### src/rtl/tt_um_not_arbiter.sv
// tt_um_not_arbiter: four requesters share one registered inverter through a round-robin IDLE/HOLD/RELEASE handshake; define NOT_ARB_STATS_EN to expose a completed-transaction counter on uio_out.
module tt_um_not_arbiter #(
  parameter int CNT_W = 8
) (
  input  logic       clk,
  input  logic       rst_n,
  input  logic       ena,
  input  logic [7:0] ui_in,
  input  logic [7:0] uio_in,
  output logic [7:0] uo_out,
  output logic [7:0] uio_out,
  output logic [7:0] uio_oe
);
  typedef enum logic [1:0] {IDLE, HOLD, RELEASE} state_t;
  state_t state_q, state_d;
  logic [3:0] req, data, grant_q, grant_d;
  logic result_q, result_d, valid_q, valid_d, ack, start, done, unused;
  logic [1:0] idx_q, idx_d, ptr_q, ptr_d, pick;
  assign req = ui_in[3:0];
  assign data = ui_in[7:4];
  assign ack = uio_in[0];
  assign unused = &{1'b0, ena, uio_in[7:1]};
  assign start = state_q == IDLE && |req;
  assign done = state_q == HOLD && (ack || !req[idx_q]);
  // round-robin search from ptr+1 up to ptr itself; the nearest pending requester wins
  always_comb begin
    pick = ptr_q;
    for (int i = 4; i >= 1; i--) pick = req[ptr_q + 2'(i)] ? ptr_q + 2'(i) : pick;
  end
  // state and output registers
  always_ff @(posedge clk or negedge rst_n) begin
    if (!rst_n) begin
      state_q <= IDLE;
      grant_q <= '0;
      result_q <= 1'b0;
      valid_q <= 1'b0;
      idx_q <= '0;
      ptr_q <= 2'd3;
    end else begin
      state_q <= state_d;
      grant_q <= grant_d;
      result_q <= result_d;
      valid_q <= valid_d;
      idx_q <= idx_d;
      ptr_q <= ptr_d;
    end
  end
  // next state: grant from IDLE, leave HOLD on ack or abort, RELEASE lasts one cycle
  always_comb state_d = state_q == IDLE ? (|req ? HOLD : IDLE) : state_q == HOLD ? (done ? RELEASE : HOLD) : IDLE;
  // outputs are captured at grant, frozen through HOLD, and cleared on leaving HOLD
  always_comb begin
    grant_d = start ? 4'b0001 << pick : done ? 4'b0000 : grant_q;
    result_d = start ? ~data[pick] : done ? 1'b0 : result_q;
    valid_d = start ? 1'b1 : done ? 1'b0 : valid_q;
    idx_d = start ? pick : done ? 2'd0 : idx_q;
    ptr_d = start ? pick : ptr_q;
  end
  assign uo_out = {idx_q, valid_q, result_q, grant_q};
`ifdef NOT_ARB_STATS_EN
  logic [CNT_W-1:0] cnt_q, cnt_d;
  // only ack-completed transactions count; aborts and resets do not
  always_comb cnt_d = (state_q == HOLD && ack) ? cnt_q + 1'b1 : cnt_q;
  // transaction counter register
  always_ff @(posedge clk or negedge rst_n) begin
    if (!rst_n) cnt_q <= '0;
    else cnt_q <= cnt_d;
  end
  assign uio_out = 8'(cnt_q);
  assign uio_oe = 8'hFF;
`else
  assign uio_out = 8'h00;
  assign uio_oe = 8'h00;
`endif
endmodule

### config.mk
export PLATFORM = asap7
export DESIGN_NAME = tt_um_not_arbiter
export DESIGN_NICKNAME = d
export VERILOG_FILES = /design/src/rtl/tt_um_not_arbiter.sv
export SDC_FILE = /design/constraint.sdc
export NUM_CORES = 1
export LEC_CHECK = 0
export ABC_AREA = 1
export BUFFER_PORTS_ARGS = -buffer_cell BUFx3_ASAP7_75t_R
export CAP_MARGIN = 20
export CELL_PAD_IN_SITES_DETAIL_PLACEMENT = 1
export CELL_PAD_IN_SITES_GLOBAL_PLACEMENT = 1
export CORE_ASPECT_RATIO = 0.7
export CORE_MARGIN = 2.5
export CORE_UTILIZATION = 36
export CORNER = TC
export DETAILED_ROUTE_END_ITERATION = 7
export GPL_ROUTABILITY_DRIVEN = 0
export PLACE_DENSITY = 0.85
export SLEW_MARGIN = 20
export SYNTH_ARGS = -nofsm -noshare
export SYNTH_HDL_FRONTEND = slang
export SYNTH_SLANG_ARGS = --single-unit
### constraint.sdc
# times in ps, capacitances in fF
create_clock -name clk -period 320 [get_ports clk]
set_clock_uncertainty 20 [all_clocks]
set_input_delay 64 -clock clk [delete_from_list [all_inputs] [get_ports clk]]
set_output_delay 64 -clock clk [all_outputs]
set_load 0.5 [all_outputs]
==> results of run 1 <==
==> repair_timing <==
item | in CTS | in global routing
hold buffers | 1 | 0
endpoints found under the hold margin | 10 | 0
gates resized for setup | 0 | 0
endpoints found under the setup margin | 0 | 0
==> registers in the layout (all words and copies together), names as in the netlist <==
register and cells:
valid_q 1, ptr_q 2, idx_q 2, result_q 1, state_q 2, grant_q 4
==> power by group <==
group	internal, mW	leakage, nW	total (mW)	switching [mW]
Clock	0.00967	0.205	0.0227	0.0130
Combinational	0.127	8.11	0.300	0.173
Sequential	0.0707	2.00	0.0822	0.0115
Total	0.207	10.3	0.405	0.198
==> cells by family (layout without fill, tap and decap cells) <==
logic type,count (synthesis),after routing,synth area share (%)
flops,12,12,33.4
compound gates,29,29,23.2
other cells,2,28,0.642
buf+inv,37,45,17.5
simple gates,28,28,20.4
xor+xnor,4,4,4.82
==> worst max path at each step <==
| stage | startpoint | endpoint | slack, ps | cells past startpoint |
|---|---|---|---|---|
| finish | ptr_q[0] | result_q | 11 | 11 |
| global route | ptr_q[0] | result_q | 0.7 | 11 |
| CTS | ptr_q[0] | result_q | 9 | 11 |
| detailed placement | ptr_q[0] | result_q | 7 | 11 |
| global placement | ptr_q[1] | result_q | 9 | 10 |
| floorplan | ptr_q[0] | result_q | 16 | 9 |
==> area by class of cell <==
type / instances / area [µm²]
clock buffer: 3 / 0.219
fill: 262 / 18.8
inverter: 18 / 0.802
multi-input combinational: 61 / 6.60
sequential: 12 / 4.55
tap: 36 / 1.05
tie: 28 / 1.22
timing repair buffer: 24 / 2.14
==> stage by stage <==
step,cell area [µm²],setup WS (ps),std cells,util (%),hold WS [ps]
3_5_place_dp,16.3,7.01,178,46.0,44.1
6_report,16.6,11.3,182,46.8,12.0
2_1_floorplan,14.8,16.0,138,-,17.3
4_1_cts,16.6,9.14,182,46.8,11.9
3_3_place_gp,16.3,9.24,178,46.0,43.6
5_1_grt,16.6,0.667,182,46.8,10.9
==> cell usage in the layout, fill, tap and decap left out, types with 4 or more instances in the layout <==
cell	instances
AO21x1	8
AOI21x1	6
BUFx2	4
BUFx3	22
DFFASRHQNx1	12
INVx1	17
NAND2x1	10
NOR2x1	10
OAI21x1	11
TIEHIx1	12
TIELOx1	16
==> metal layers <==
layer	routed length, µm	up-vias
M1	-	374
M2	128	529
M3	134	57
M4	54	16
M5	11	0
M6	0	0
M7	0	-
==> synth_stat cells (all sizes together) (2+ instances only) <==
library cell | n | area share, %
AND2 | 2 | 1.7
AO21 | 8 | 5.1
AO32 | 2 | 1.7
AOI21 | 6 | 5.1
BUF | 19 | 12
DFFASRHQN | 12 | 33
INV | 18 | 5.9
NAND2 | 11 | 7.5
NAND3 | 2 | 2.4
NOR2 | 11 | 7.5
OAI21 | 11 | 9.4
XOR2 | 3 | 3.6
==> results.tsv, run 1 <==
stage	metric	value	unit
global_route	track_usage	3.23	%
clock_network	cts.clk_slew.worst_paths	20	ps
finish	layout-area-overhead-vs-synth	21.8	%
floorplanning	dieWidth	12.4	µm
critical_path	crit_path_start_kind	flop	
power_and_ir_drop	power_density	24400	nW/µm²
detailed_routing	vias	976	
timing	rsz0062_at_grt	false	
timing	relSlewSlack	80.0	%
critical_path	path_class	flop to flop	
power_and_ir_drop	finalPower	0.405	mW
floorplanning	io_pins	43	
detailed_routing	drt_iter0_drc	8	
floorplanning	initial_core_util	38.4	%
global_route	grt_start_max_net_pins	13	
global_route	overflow	0	
global_route	use_m2	6.70	%
critical_path	crit_arrival	310	ps
critical_path	critical_path_buf_inv_count	3	
detailed_routing	drc	0	
critical_path	crit_chain	BUFx6f, INVx1, NOR2x1, NOR2x1, BUFx3, NOR2x1, OAI21x1, NAND2x1, AOI21x1, NAND2x1, NAND3x1	
global_route	grt_pass1_vias	971	
logic_synthesis	syn-cell-area	13.6	µm²
timing	tightest_slew	64.1	ps
detailed_routing	drt-wirelength-per-cell	1.80	µm
power_and_ir_drop	ir_drop	0.00396	V
timing	tns	0	ps
logic_synthesis	synth_seq_cells	12	
detailed_routing	antenna_left	0	
timing	post-route-period-util	96.5	%
timing	hold_viol	0	
critical_path	cp-end-kind	flop	
clock_network	clk_latency	40	ps
timing	max_freq	3240	MHz
timing	final_max_slew_viol_count	0	
critical_path	reg2reg_from	ptr_q[0]	
clock_network	clock-sinks	12	
timing	period_needed	309	ps
critical_path	cp_max_fo	12	
critical_path	cpMaxStageDelayCell	DFFASRHQNx1	
finish	layout-drive-gt1-share	25.3	%
detailed_routing	vias_per_cell	5.36	
floorplanning	row_count	18	
logic_synthesis	async_flop_share	100	%
detailed_routing	dr.pass1.iters	2	
min_path	hold_path_class	input port to async pin	
placed_design	io_buffers	18	
critical_path	slowest_delay	62	ps
logic_synthesis	synth_cell_types	25	
outcome	status	finished clean	
global_route	use_m3	5.43	%
clock_network	post-cts-setup-buffers	0	
critical_path	r2r_slack	11	ps
floorplanning	dieArea	125	µm²
clock_network	cts_max_level	1	
detailed_routing	wl	328	µm
power_and_ir_drop	p_leak	10.3	nW
critical_path	r2r-end	result_q	
critical_path	crit_family	simple AND/OR/NAND/NOR gates	
global_route	m4_usage	3.28	%
job	maxCapViolations	0	
global_route	busiest_layer	M2	
logic_synthesis	ys.flop_type	DFFASRHQNx1	
critical_path	crit_path_frequent_cell	NOR2x1	
logic_synthesis	syn_avg_cell_area	0.122	µm²
floorplanning	die_y	10.1	µm
clock_network	cts_buffer_depth	2	
clock_network	cts_made_buffers	3	
finish	insertedDiodeCount	0	
floorplanning	core_area	35.4	µm²
logic_synthesis	yosysSeqAreaShare	33.4	%
clock_network	cts-root-buf	BUFx2	
critical_path	required	321	ps
timing	setup_viol	0	
logic_synthesis	ys_warn_count	1	
logic_synthesis	synth_cells	112	
placed_design	dp_hpwl	291	µm
critical_path	rr_worst_depth	11	
clock_network	cts_tree	done	
finish	fin_nets	167	
global_route	grt_pass1_wl	509	µm
Note: power is estimated with default switching activity, not from simulation.
==> run 2, diff against run 1 <==
Settings changed: PLACE_DENSITY 0.85 to 0.8.
==> run 2 against run 1 <==
Effect of this change:
- worst hold slack got worse by 2.4 ps
- first-iteration DRC count increased by 100%
- largest power group unchanged
- critical path depth decreased by 3
- combinational power about the same
==> results.tsv, run 2 (synthesized netlist as in run 1, its figures left out) <==
stage	metric	value	unit	change
outcome	status	finished clean		
clock_network	clk_latency	41	ps	about the same
finish	layout-area-overhead-vs-synth	23.1	%	
global_route	track_usage	3.29	%	+0.063 points
critical_path	rr_worst_depth	8		-3
floorplanning	core_area	35.4	µm²	unchanged
global_route	grt_start_max_net_pins	13		unchanged
timing	final_max_slew_viol_count	0		unchanged
global_route	grt_pass1_wl	511	µm	+0.39%
detailed_routing	wl	330	µm	+0.61%
clock_network	clock-sinks	12		unchanged
finish	fin_nets	167		unchanged
job	maxCapViolations	0		unchanged
finish	stdcell_count	183		+0.55%
clock_network	cts_resized	0		unchanged
clock_network	post-cts-setup-buffers	0		unchanged
finish	fin_util	47.3	%	+0.49 points
placed_design	place_ws	4.99	ps	-2.02 ps
global_route	grt_pass1_vias	1011		+4.1%
finish	final_cell_mix	BUFx3, INVx1, TIELOx1		
clock_network	hold_buffers	1		unchanged
power_and_ir_drop	finalPower	0.417	mW	+3.1%
power_and_ir_drop	p_leak	10.5	nW	+2.3%
critical_path	crit_path_end	result_q		
floorplanning	dieArea	125	µm²	unchanged
timing	period_needed	308	ps	-0.327 ps
critical_path	cp-startpoint	ptr_q[1]		
timing	relSlewSlack	78.7	%	-1.2 points
finish	layout-drive-gt1-share	25.9	%	+0.51 points
detailed_routing	drc	0		unchanged
critical_path	crit_arrival	312	ps	+2 ps
finish	fillers	262		unchanged
finish	regMostFlops	grant_q		
min_path	hold_path_class	input port to async pin		
placed_design	dp_hpwl	293	µm	+0.69%
detailed_routing	vias_per_cell	5.18		-3.4%
timing	holdWs	9.57	ps	-2.40 ps
timing	hold_viol	0		unchanged
clock_network	cts.clk_slew.worst_paths	24	ps	+4 ps
timing	max_freq	3240	MHz	+0.11%
finish	fin_area	16.8	µm²	+1.1%
timing	post-route-period-util	96.4	%	-0.10 points
timing	setup_viol	0		unchanged
clock_network	cts_max_level	1		unchanged
clock_network	cts_tree	done		
placed_design	dpl.cell_count	178		unchanged
critical_path	cp-end-kind	flop		
detailed_routing	vias	948		-2.9%
detailed_routing	antenna_left	0		unchanged
critical_path	r2r_slack	12	ps	about the same
placed_design	placed_area	16.3	µm²	unchanged
detailed_routing	drt-wirelength-per-cell	1.80	µm	about the same
placed_design	io_buffers	18		unchanged
critical_path	reg2reg_from	ptr_q[1]		
finish	largest_reg_flops	4		unchanged
detailed_routing	dr.pass1.iters	2		unchanged
floorplanning	row_count	18		unchanged
critical_path	required	324	ps	+3 ps
critical_path	crit_path_start_kind	flop		
timing	tns	0	ps	unchanged
finish	insertedDiodeCount	0		unchanged
floorplanning	dieWidth	12.4	µm	unchanged
global_route	overflow	0		unchanged
finish	layout_commonest_cell	BUFx3		
clock_network	cts-root-buf	BUFx2		
floorplanning	io_pins	43		unchanged
detailed_routing	drt_iter0_drc	16		+8
floorplanning	die_y	10.1	µm	unchanged
timing	timing.final.ws_setup	11.6	ps	+0.327 ps
timing	tightest_slew	68.0	ps	+3.89 ps
critical_path	cp_max_fo	5		-7
clock_network	cts_buffer_depth	2		unchanged
timing	rsz0062_at_grt	false		
critical_path	path_class	flop to flop		
power_and_ir_drop	ir_drop	0.00419	V	+5.9%
clock_network	cts_made_buffers	3		unchanged
power_and_ir_drop	power_density	24900	nW/µm²	+2.0%
critical_path	r2r-end	result_q		
floorplanning	initial_core_util	38.4	%	unchanged
==> run 2: routing by layer <==
metal  vias up  track usage, %  share of wire (%)  wire (µm)
M2         495            6.24                 37        123
M4          18            2.57                 14         45
M6           0               0                  0          0
M7           -               0                  0          0
M1         376               -                  -          -
M3          59            6.23                 42        140
M5           0            1.17                6.4         21
==> run 2: critical path: stages, from the launching register on <==
cell	delay [ps]
DFFASRHQNx1	86
XNOR2x2	53
OAI21x1	14
NAND2x1	14
AOI21x1	19
XOR2x2	39
NAND2x1	16
NAND2x1	12
NAND3x1	16
==> run 2: worst min path at each step <==
stage / start / endpoint / slack (ps)
final: rst_n / grant_q[2] / 10
after global routing: rst_n / result_q / 9
after CTS: rst_n / result_q / 9
after detailed placement: rst_n / result_q / 44
after global placement: rst_n / grant_q[2] / 44
after floorplan: rst_n / ptr_q[0] / 17
==> run 2: power by group <==
| part | total, mW | leakage, nW | internal [mW] | switching, mW |
|---|---|---|---|---|
| clock | 0.0347 | 0.443 | 0.0200 | 0.0147 |
| sequential | 0.0827 | 2.00 | 0.0706 | 0.0121 |
| combinational | 0.300 | 8.11 | 0.127 | 0.173 |
| total | 0.417 | 10.5 | 0.217 | 0.200 |
==> run 2: area by class of cell <==
type,instances,area (µm²),area share (%)
tie cells,28,1.22,7.30
repair buffers,24,2.14,12.8
flip-flops and latches,12,4.55,27.1
multi-input cells,61,6.60,39.4
well taps,36,1.05,6.26
inverters,18,0.802,4.78
clock buffers,4,0.394,2.35
==> run 3, diff against run 2 <==
Settings changed: CAP_MARGIN 20 to 15, CORE_MARGIN 2.5 to 1.
==> run 3 against run 2 <==
Effect of this change:
- cell count rose by 1.6%
- critical path depth rose by 1
- global-route usage rose by 2.0 points
- worst hold slack improved by 2.5 ps
- setup slack got worse by 0.85 ps
- critical endpoint unchanged
- die area fell by 47%
- total power fell by 0.26%
- maximum frequency fell by 0.28%
- highest routed layer unchanged
- register-to-register slack barely moved
==> results.tsv, run 3 (synthesized netlist as in run 1, its figures left out) <==
stage	metric	value	unit	change
outcome	status	finished clean		
finish	fin_util	47.9	%	+0.54 points
global_route	grt_pass1_vias	968		-4.3%
job	maxCapViolations	0		unchanged
finish	fin_nets	171		+2.4%
detailed_routing	drt_iter0_drc	15		-1
critical_path	r2r_slack	11	ps	about the same
detailed_routing	vias_per_cell	5.19		+0.26%
detailed_routing	drt-wirelength-per-cell	1.51	µm	-16%
critical_path	slowest_delay	61	ps	-24 ps
finish	layout_commonest_cell	BUFx3		
detailed_routing	wl	281	µm	-15%
floorplanning	core_area	35.4	µm²	unchanged
placed_design	dpl.cell_count	179		+0.56%
finish	insertedDiodeCount	0		unchanged
global_route	grt_start_max_net_pins	13		unchanged
critical_path	crit_path_frequent_cell	NAND2x1		
detailed_routing	m2_length	118	µm	-4.1%
finish	layout-drive-gt1-share	28.0	%	+2.1 points
floorplanning	row_count	18		unchanged
timing	tightest_slew	62.0	ps	-6.04 ps
finish	stdcell_count	186		+1.6%
finish	layout-area-overhead-vs-synth	24.5	%	
global_route	grt_pass1_wl	446	µm	-13%
critical_path	rr_worst_depth	9		+1
finish	final_cell_mix	BUFx3, INVx1, TIELOx1		
detailed_routing	vias	966		+1.9%
detailed_routing	dr.pass1.iters	3		+1
critical_path	path_class	flop to flop		
clock_network	cts_made_buffers	3		unchanged
critical_path	r2r-end	result_q		
detailed_routing	routed-wl-m4	26	µm	-42%
detailed_routing	m3_length	127	µm	-9.3%
floorplanning	dieWidth	9.35	µm	-24%
placed_design	dp_hpwl	242	µm	-17%
global_route	overflow	0		unchanged
timing	final_max_slew_viol_count	0		unchanged
floorplanning	dieArea	66.8	µm²	-47%
floorplanning	die_y	7.15	µm	-30%
finish	largest_reg_flops	4		unchanged
critical_path	crit_chain	BUFx6f, XNOR2x2, OAI21x1, NAND2x1, AOI21x1, XOR2x2, NAND2x1, NAND2x1, NAND3x1		
critical_path	crit_path_start_kind	flop		
min_path	hold_path_class	input port to async pin		
timing	max_freq	3230	MHz	-0.28%
critical_path	required	321	ps	-3 ps
critical_path	reg2reg_from	ptr_q[0]		
clock_network	cts.clk_slew.worst_paths	21	ps	-4 ps
timing	hold_viol	0		unchanged
power_and_ir_drop	p_leak	10.8	nW	+2.1%
clock_network	cts_max_level	1		unchanged
clock_network	cts_buffer_depth	2		unchanged
timing	rsz0062_at_grt	true		
finish	regMostFlops	grant_q		
timing	relSlewSlack	80.6	%	+1.9 points
timing	post-route-period-util	96.6	%	+0.27 points
clock_network	clock-sinks	12		unchanged
power_and_ir_drop	ir_drop	0.00422	V	+0.53%
floorplanning	io_pins	43		unchanged
power_and_ir_drop	power_density	24600	nW/µm²	-1.4%
floorplanning	initial_core_util	38.4	%	unchanged
clock_network	cts_tree	done		
critical_path	cp-end-kind	flop		
clock_network	clk_latency	40	ps	about the same
critical_path	cpMaxStageDelayCell	DFFASRHQNx1		
critical_path	crit_arrival	310	ps	-2 ps
detailed_routing	antenna_left	0		unchanged
critical_path	cp_max_fo	12		+7
timing	period_needed	309	ps	+0.852 ps
detailed_routing	drc	0		unchanged
timing	setup_viol	0		unchanged
placed_design	io_buffers	18		unchanged
global_route	track_usage	5.27	%	+2.0 points
clock_network	cts-root-buf	BUFx2		
## run 3: worst max path at each step
| stage | depth (start not counted) | slack [ps] | endpoint | from |
|---|---|---|---|---|
| after CTS | 9 | 8 | result_q | ptr_q[0] |
| after global routing | 9 | -1 | result_q | ptr_q[0] |
| after floorplan | 9 | 16 | result_q | ptr_q[0] |
| after global placement | 11 | 10 | result_q | ptr_q[0] |
| final | 9 | 11 | result_q | ptr_q[0] |
| after detailed placement | 9 | 6 | result_q | ptr_q[0] |
## run 3: area by class of cell
class | instances | area, µm²
clock buffers | 3 | 0.219
fillers | 290 | 18.5
inverters | 18 | 0.816
multi-input cells | 61 | 6.60
flip-flops and latches | 12 | 4.55
well taps | 36 | 1.05
tie cells | 28 | 1.22
repair buffers | 28 | 2.49
## run 3: through the flow
| stage | setup slack (ps) | instance area [µm²] | power, mW | TNS, ps | hold WS (ps) |
|---|---|---|---|---|---|
| global route | -1.28 | 17.0 | 0.436 | -1.28 | 10.5 |
| CTS | 8.34 | 16.7 | 0.411 | 0 | 11.8 |
| detailed placement | 6.38 | 16.4 | 0.387 | 0 | 44.2 |
| floorplan | 16.0 | 14.8 | 0.334 | 0 | 17.3 |
| finish | 10.8 | 17.0 | 0.416 | 0 | 12.1 |
| global placement | 9.67 | 16.4 | 0.380 | 0 | 43.8 |
## run 3: per-layer routing
metal / track usage [%] / up-vias / share of wire [%]
M1: - / 382 / -
M2: 11.6 / 512 / 42
M3: 10.1 / 60 / 45
M4: 3.00 / 12 / 9.3
M5: 0.931 / 0 / 2.8
M6: 0 / 0 / 0
M7: 0 / - / 0
## run 3: critical path: cells and delay by family, from the launching register on
family	cells	cell delay (ps)
flip-flops	1	61
buffers and inverters	1	29
AO/OA/AOI/OAI	2	34
AND/OR/NAND/NOR	4	60
XOR/XNOR	2	83
## run 3: what timing repair did
action / CTS / global route
resized for setup: 0 / 1
hold buffers: 1 / 0
endpoints found under the setup margin: 0 / 1
setup buffers: 0 / 3
hold endpoints to repair: 10 / 0
## run 3: report_power, final
group	total, mW	switching (mW)	internal, mW
combinational	0.311	0.176	0.135
sequential	0.0822	0.0115	0.0707
clock	0.0229	0.0132	0.00968
